### src/rtl/mem_refill_arbiter.sv
// Shares one word-wide memory port between Icache line refills and Dcache refill/write-back
// bursts. One line at a time, round-robin on contention, with Icache refill abort on redirect.
module mem_refill_arbiter #(
    parameter int ADDR_W     = 32,
    parameter int DATA_W     = 32,
    parameter int LINE_WORDS = 4
) (
    input  logic                          clk,
    input  logic                          rst_n,
    input  logic                          ic_req_i,
    input  logic [ADDR_W-1:0]             ic_addr_i,
    input  logic                          ic_abort_i,
    output logic                          ic_rvalid_o,
    output logic [DATA_W-1:0]             ic_rdata_o,
    output logic [$clog2(LINE_WORDS)-1:0] ic_word_idx_o,
    output logic                          ic_done_o,
    output logic                          ic_busy_o,
    input  logic                          dc_req_i,
    input  logic                          dc_we_i,
    input  logic [ADDR_W-1:0]             dc_addr_i,
    input  logic [DATA_W-1:0]             dc_wdata_i,
    output logic                          dc_rvalid_o,
    output logic [DATA_W-1:0]             dc_rdata_o,
    output logic [$clog2(LINE_WORDS)-1:0] dc_word_idx_o,
    output logic                          dc_done_o,
    output logic                          dc_busy_o,
    output logic                          mem_req_o,
    output logic                          mem_we_o,
    output logic [ADDR_W-1:0]             mem_addr_o,
    output logic [DATA_W-1:0]             mem_wdata_o,
    input  logic [DATA_W-1:0]             mem_rdata_i,
    input  logic                          mem_ready_i
);

    localparam int                IDX_W    = $clog2(LINE_WORDS);
    localparam logic [ADDR_W-1:0] OFF_MASK = ADDR_W'(LINE_WORDS * 4 - 1);
    localparam logic [IDX_W-1:0]  LAST_IDX = IDX_W'(LINE_WORDS - 1);

    typedef enum logic [2:0] {
        S_IDLE,
        S_IC_RD,
        S_DC_RD,
        S_DC_WR,
        S_DONE
    } state_t;

    state_t            r_state;
    state_t            w_next_state;
    logic [IDX_W-1:0]  r_idx;
    logic [ADDR_W-1:0] r_base;
    logic              r_abort;
    logic              r_last_dc;   // owner of the latest grant; also tells DONE whom to notify

    logic w_grant_dc;
    logic w_grant_ic;
    logic w_in_burst;
    logic w_ic_kill;
    logic w_ic_rvalid;
    logic w_dc_rvalid;

    // Dcache wins contention unless it was the last one served.
    assign w_grant_dc  = dc_req_i & (~ic_req_i | ~r_last_dc);
    assign w_grant_ic  = ic_req_i & ~w_grant_dc;
    assign w_in_burst  = (r_state == S_IC_RD) | (r_state == S_DC_RD) | (r_state == S_DC_WR);
    assign w_ic_kill   = (r_state == S_IC_RD) & (r_abort | ic_abort_i);
    assign w_ic_rvalid = (r_state == S_IC_RD) & mem_ready_i & ~r_abort & ~ic_abort_i;
    assign w_dc_rvalid = (r_state == S_DC_RD) & mem_ready_i;

    // NOTE: sequential state uses <= so every register samples pre-edge values of the others.
    always_ff @(posedge clk or negedge rst_n) begin
        if (!rst_n) r_state <= S_IDLE;
        else        r_state <= w_next_state;
    end

    // NOTE: each always_comb output gets a default first, so no branch can infer a latch.
    always_comb begin
        w_next_state = r_state;
        case (r_state)
            S_IDLE: begin
                if (w_grant_dc)      w_next_state = dc_we_i ? S_DC_WR : S_DC_RD;
                else if (w_grant_ic) w_next_state = S_IC_RD;
            end
            S_IC_RD, S_DC_RD, S_DC_WR: begin
                if (mem_ready_i) begin
                    if (w_ic_kill)               w_next_state = S_IDLE;
                    else if (r_idx == LAST_IDX)  w_next_state = S_DONE;
                end
            end
            S_DONE:  w_next_state = S_IDLE;
            default: w_next_state = S_IDLE;
        endcase
    end

    always_ff @(posedge clk or negedge rst_n) begin
        if (!rst_n) begin
            r_idx     <= '0;
            r_base    <= '0;
            r_abort   <= 1'b0;
            r_last_dc <= 1'b0;
        end else begin
            // Abort is remembered until the in-flight word completes; that completion exits.
            r_abort <= w_ic_kill & ~mem_ready_i;
            if (r_state == S_IDLE && (w_grant_dc || w_grant_ic)) begin
                r_base    <= (w_grant_dc ? dc_addr_i : ic_addr_i) & ~OFF_MASK;
                r_last_dc <= w_grant_dc;
                r_idx     <= '0;
            end else if (w_in_burst && mem_ready_i) begin
                r_idx <= w_ic_kill ? '0 : r_idx + 1'b1;
            end
        end
    end

    always_comb begin
        mem_req_o     = w_in_burst;
        mem_we_o      = (r_state == S_DC_WR);
        mem_addr_o    = w_in_burst ? r_base + ADDR_W'({r_idx, 2'b00}) : '0;
        mem_wdata_o   = (r_state == S_DC_WR) ? dc_wdata_i : '0;
        ic_rvalid_o   = w_ic_rvalid;
        ic_rdata_o    = w_ic_rvalid ? mem_rdata_i : '0;
        ic_word_idx_o = (r_state == S_IC_RD) ? r_idx : '0;
        ic_done_o     = (r_state == S_DONE) & ~r_last_dc;
        ic_busy_o     = ic_req_i | (r_state == S_IC_RD) | ((r_state == S_DONE) & ~r_last_dc);
        dc_rvalid_o   = w_dc_rvalid;
        dc_rdata_o    = w_dc_rvalid ? mem_rdata_i : '0;
        dc_word_idx_o = ((r_state == S_DC_RD) || (r_state == S_DC_WR)) ? r_idx : '0;
        dc_done_o     = (r_state == S_DONE) & r_last_dc;
        dc_busy_o     = dc_req_i | (r_state == S_DC_RD) | (r_state == S_DC_WR)
                      | ((r_state == S_DONE) & r_last_dc);
    end

endmodule

### config.mk
export PLATFORM = ihp-sg13g2
export DESIGN_NAME = mem_refill_arbiter
export DESIGN_NICKNAME = d
export VERILOG_FILES = /design/src/rtl/mem_refill_arbiter.sv
export SDC_FILE = /design/constraint.sdc
export NUM_CORES = 1
export LEC_CHECK = 0
export BUFFER_PORTS_ARGS = -buffer_cell sg13g2_buf_4
export CAP_MARGIN = 0
export CELL_PAD_IN_SITES_DETAIL_PLACEMENT = 1
export CELL_PAD_IN_SITES_GLOBAL_PLACEMENT = 2
export CORE_MARGIN = 22
export CORE_UTILIZATION = 19
export CTS_BUF_LIST = sg13g2_buf_2
export CTS_CLUSTER_SIZE = 6
export DETAILED_ROUTE_END_ITERATION = 10
export GPL_ROUTABILITY_DRIVEN = 0
export PLACE_DENSITY_LB_ADDON = 0.1
export SKIP_LAST_GASP = 1
export SLEW_MARGIN = 20
export SYNTH_ARGS = -nofsm -noshare
export SYNTH_HDL_FRONTEND = slang
export SYNTH_SLANG_ARGS = --single-unit
### constraint.sdc
create_clock -name clk -period 1 [get_ports clk]
set_input_delay 0.1 -clock clk [delete_from_list [all_inputs] [get_ports clk]]
set_output_delay 0.1 -clock clk [all_outputs]
set_load 0.01 [all_outputs]
==> results of run 1 <==
[final cells by class]
cell class	count	share of cell area
clock buffer	9	0.007806
clock inverter	5	0.002602
inverter	6	0.003643
multi-input combinational	226	0.2533
sequential	35	0.1644
tie	2	0.001388
timing repair buffer	350	0.5669
[worst max-delay path: stages (launching register included)]
cell	delay, ns
dfrbpq_2	0.22
nor2_2	0.06
nand3_1	0.11
nor2_2	0.11
buf_8	0.11
buf_8	0.07
and2_1	0.10
buf_4	0.10
[routing by layer]
metal	global-route usage	wire length [um]
Metal5	0	0
Metal4	0	55
Metal3	0.1200	10200
Metal2	0.1469	10320
[logic make-up (layout without fill, tap and decap cells)]
group | Yosys count | count (layout)
compound gates | 11 | 11
buf+inv | 29 | 370
flops | 35 | 35
mux | 56 | 56
other cells | 1 | 2
simple gates | 159 | 159
[sequential cells by signal, indices dropped and copies added, names as in the netlist]
name / cells
r_abort: 1
r_base: 28
r_last_dc: 1
r_idx: 2
r_state: 3
[cells in the final DEF, fill, tap and decap left out, drive strengths merged, types with 2 or more instances in the layout]
| cell | n |
|---|---|
| tielo | 2 |
| o21ai | 4 |
| a21o | 3 |
| buf | 358 |
| a22oi | 2 |
| mux2 | 56 |
| dfrbpq | 35 |
| and3 | 2 |
| nor3 | 6 |
| nand2b | 4 |
| inv | 11 |
| nand3 | 3 |
| nor2 | 8 |
| and2 | 129 |
| a21oi | 2 |
| nor2b | 2 |
[stage by stage]
step	hold WS (ns)	instance area [sq um]
detailed placement	0.2621	8963
floorplan	0.1559	4728
finish	0.05727	10460
global route	0.01294	10460
CTS	0.02117	9943
global placement	0.2622	8963
[report_power, final]
group	switching, uW	total, uW	internal (uW)
clock	351	544	193
sequential	234	3050	2820
combinational	2380	6990	4620
[timing repair]
item	4_1_cts	5_1_grt
endpoints found under the setup margin	165	170
setup buffers	13	18
hold buffers	1	0
hold endpoints to repair	1	0
pin swaps	51	19
gates resized for setup	81	51
[worst max-delay path by stage]
stage | slack (ns) | startpoint | end | depth (start not counted)
after floorplan | 0.05 | r_state[2]$_DFFE_PN0P_ | r_base[22]$_DFFE_PN0P_ | 7
after global placement | -0.03 | r_state[2]$_DFFE_PN0P_ | ic_rdata_o[3] | 7
after detailed placement | -0.05 | r_state[1]$_DFFE_PN0P_ | dc_rdata_o[9] | 7
after CTS | -0.28 | r_state[1]$_DFFE_PN0P_ | ic_rdata_o[1] | 7
after global routing | -0.35 | r_state[1]$_DFFE_PN0P_ | ic_rdata_o[5] | 7
final | -0.24 | r_state[1]$_DFFE_PN0P_ | ic_rdata_o[3] | 7
==> impl_results.md, run 1 <==
* Outcome: finished with violations
* Failing checks: setup timing
* Arrival time worst endpoint at 1.14 ns
* Share of Yosys cell area claimed by the top area cell type at 0.3632
* Fin cells at 633
* Post-place setup slack at -0.05313 ns
* First-pass GRT wire length at 29.29 mm
* Setup_tns at -28.68 ns
* Synth area leaders: dfrbpq_1 (36%), and2_1 (25%), mux2_1 (22%)
* Share of layout cells above drive strength 1 at 0.5482
* Largest net degree at the start of global routing at 9
* Fillers at 1656
* Drt total wl at 20.57 mm
* Leakage at 0.9620 uW
* Port Buffers at 264
* Ant diodes at 0
* Max cap viols at 0
* Chip width at 201.6 um
* Worst-margin pin slew at 0.2350 ns
* Reg-to-Reg End: r_state[1]$_DFFE_PN0P_
* Max Fclk at 808.8 MHz
* Sequential area share after synthesis at 0.3632
* Power Density at 1013 nW/um^2
* Max-slew violation count at 0
* Initial core utilization at 0.1935
* Hold depth at 3
* Routed vias/inst at 4.758
* GR Util All Layers at 0.06612
* Drt drc at 0
* CP Max Fanout at 6
* WL per Instance at 32.49 um
* XOR/XNOR Fraction of Synth Area at 0
* H-Tree Depth at 3
* Area of the multi-input gates at 2649 sq um
* Core Area at 24400 sq um
* Antenna Nets Post-Route at 0
* Root buffer cell: buf_2
* Main combinational cell family by area after synthesis: simple AND/OR/NAND/NOR gates
* Tcrit/Tclk final at 1.236
* Row count at 41
* DR vias at 3012
* Syn Inst Count at 291
* Initial DRC Count at 82
* Reg-to-reg setup timing slack at -0.23 ns
* Hold WC Path Type: in -> reg
* Placed Cells incl. Taps at 590
* Area growth syn-to-layout at 121.6%
* Count of warnings emitted by yosys at 1
* Synth cell count leaders: and2_1 (129), mux2_1 (56), dfrbpq_1 (35)
* CTS tree: done
* NumNets Final at 765
* Die Y at 201.6 um
* Final Hold Fails at 0
* RSZ-0062 raised after global routing: true
* Compound-Gate Fraction of Synth Area at 0.02420
* Cell Area, Synth at 4721 sq um
* Setup Viol. Count Final at 163
* Yosys cell types at 28
* Kind of critical path: reg -> out
* Rel. slew slack at 0.9063
* Setup slack after layout at -0.2364 ns
* Vias in the first global route at 3422
* Most common cell in the synthesized netlist: and2_1
* Worst-Skew Late Latency at 0.24 ns
* Seq. cell area at 1720 sq um
* Total power at 10590 uW
* Setup crit end kind: output pin
* Congestion Overflow GR at 0
* R2r startpoint: r_state[1]$_DFFE_PN0P_
* TritonCTS buffer count at 9
* DP Wirelength at 17.91 mm
* Min-Delay Startpoint: mem_ready_i
* Syn Area/Cell at 16.22 sq um
* Initial antenna violation count at 0
* Clk sink count at 35
* Yosys top cell by area: dfrbpq_1
* Simple-gate share of the synthesized area at 0.3098
* Ports at 275
* Fin util at 0.4287
* R2R cell count at 13
* Top FF cell, synth: dfrbpq_1
* Drt pass-1 iters at 4
* #FFs+latches synth at 35
* Reg clk slew, reported paths at 0.07 ns
* Max-fanout violation count at 0
* Final Skew at 0.007640 ns
* Die area at 40650 sq um
* Tapcell Cnt at 0
* Worst Hold Endpoint: r_idx[0]$_DFFE_PN0P_
* Mux share of post-synthesis cell area at 0.2152
* Worst vdd ir at 14.67 mV
* Longest Clk Path Bufs at 2
* Post-layout min period at 1.236 ns
* Crit path required time at 0.90 ns
* Startpoint types: flop
(Power assumes the default switching activity.)
==> run 2: changes to the inputs <==
- CTS_BUF_LIST: sg13g2_buf_2 -> not set
- HOLD_SLACK_MARGIN: not set -> 0.08
==> impl_results.md, run 2 (synthesis gave the netlist of run 1 again) <==
* Outcome: finished with violations
* Failing checks: setup timing
* Arrival time worst endpoint at 1.05 ns
* Drt pass-1 iters at 4
* Top Registers: r_base: 28 flops, r_state: 3 flops, r_idx: 2 flops
* Root buffer cell: buf_8
* Congestion Overflow GR at 0
* Area growth syn-to-layout at 120.7%
* Worst vdd ir at 11.97 mV
* Longest Clk Path Bufs at 2
* DP Wirelength at 17.91 mm
* Design Area, Final at 10420 sq um
* Initial core utilization at 0.1935
* Worst hold slack at 0.1221 ns
* Row count at 41
* Most frequent cells in the layout: buf_4 (211), and2_1 (122), buf_8 (91), mux2_1 (56), buf_1 (39)
* Vias in the first global route at 3443
* Worst-Skew Late Latency at 0.17 ns
* Final Skew at 0.002955 ns
* Initial DRC Count at 63
* Crit-path cells: nor2_2 > nand3_1 > nor2_2 > buf_8 > buf_8 > and2_1 > buf_4
* NumNets Final at 767
* Rel. slew slack at 0.9063
* Core Area at 24400 sq um
* Max reg flops at 28
* Port Buffers at 264
* Final Hold Fails at 0
* Max-fanout violation count at 0
* CTS tree: done
* Reg clk slew, reported paths at 0.03 ns
* Clk sink count at 35
* Max-slew violation count at 0
* Reg with most FFs: r_base
* Drt drc at 0
* Leakage at 0.9578 uW
* Share of layout cells above drive strength 1 at 0.5417
* Antenna Nets Post-Route at 0
* Drt total wl at 20.60 mm
* Max cap viols at 0
* Commonest non-fill, non-tap cell in the layout: buf_4
* Startpoint types: flop
* Power Density at 1052 nW/um^2
* RSZ-0062 raised after global routing: true
* Setup Viol. Count Final at 159
* Die area at 40650 sq um
* Post-place setup slack at -0.05313 ns
* Worst path slowest cell: dfrbpq_2
* Kind of critical path: reg -> out
* Tapcell Cnt at 0
* Post-layout min period at 1.151 ns
* Fillers at 1682
* Setup crit end kind: output pin
* Crit path required time at 0.90 ns
* Worst-margin pin slew at 0.2350 ns
* DR vias at 3018
* Hold WC Path Type: in -> reg
* Setup slack after layout at -0.1513 ns
* Tcrit/Tclk final at 1.151
* CP Max Fanout at 8
* Placed inst area at 8963 sq um
* First-pass GRT wire length at 29.06 mm
* Largest net degree at the start of global routing at 9
* Ports at 275
* GR Util All Layers at 0.06553
* TritonCTS buffer count at 9
* H-Tree Depth at 3
* Die Y at 201.6 um
* Initial antenna violation count at 0
* Routed vias/inst at 4.753
* Delay of the slowest critical-path stage at 0.20 ns
* Chip width at 201.6 um
* Ant diodes at 0
* WL per Instance at 32.44 um
* Max Fclk at 868.6 MHz
-- run 2: cell count changes in the layout (fill, tap and decap cells not counted), sizes merged --
cell,change
buf,+2
-- run 2: worst max-delay path, delay by kind of cell (launching register included) --
family	cells	cell delay (ns)
DFF	1	0.20
buffers and inverters	3	0.29
and+or+nand+nor	4	0.38
-- run 2: cell type report --
cell class,count,area (sq um),share of cell area
inverters,6,38.10,0.003657
repair buffers,352,5759,0.5527
multi-input cells,226,2649,0.2542
flip-flops and latches,35,1720,0.1651
clock inverters,5,27.22,0.002612
tie cells,2,14.52,0.001393
clock buffers,9,212.3,0.02037
-- run 2: path summary, 6_finish.rpt --
check	from	to	slack, ns	cells past startpoint
max in group asynchronous	rst_n	r_base[5]$_DFFE_PN0P_	0.55	2
worst max-delay path	r_state[1]$_DFFE_PN0P_	ic_rdata_o[15]	-0.15	7
worst min register to register	r_base[22]$_DFFE_PN0P_	r_base[22]$_DFFE_PN0P_	0.31	1
worst max register to register	r_state[1]$_DFFE_PN0P_	r_state[1]$_DFFE_PN0P_	-0.12	11
worst min-delay path	dc_req_i	r_last_dc$_DFFE_PN0P_	0.12	3
min in group asynchronous	rst_n	r_base[20]$_DFFE_PN0P_	0.14	1
-- run 2: power by group --
group	total, uW	internal [uW]	switching, uW
registers	3070	2840	232
logic	6800	4450	2350
clock network	1100	675	420
total	11000	7960	3000
-- run 2: stage by stage --
stage | total power [uW] | utilization | setup TNS [ns] | cells
4_1_cts | 10380 | 0.3995 | -18.72 | 619
5_1_grt | 11610 | 0.4271 | -26.43 | 635
3_5_place_dp | 8724 | 0.3673 | -1.726 | 590
3_3_place_gp | 8702 | 0.3673 | -1.526 | 590
6_report | 10960 | 0.4271 | -15.24 | 635
2_1_floorplan | 5490 | - | 0 | 292
-- run 2: timing repair --
action,4_1_cts,5_1_grt
pin swaps,29,32
gates resized for setup,49,66
endpoints found under the setup margin,161,164
hold buffers,1,0
hold endpoints to repair,1,0
setup buffers,14,16
-- run 2: metal layers --
metal   vias up  wire [um]  track usage
Metal1     1660          -            -
Metal5        -          0            0
Metal2     1348      10380       0.1436
Metal4        0         42            0
Metal3       10      10180       0.1204
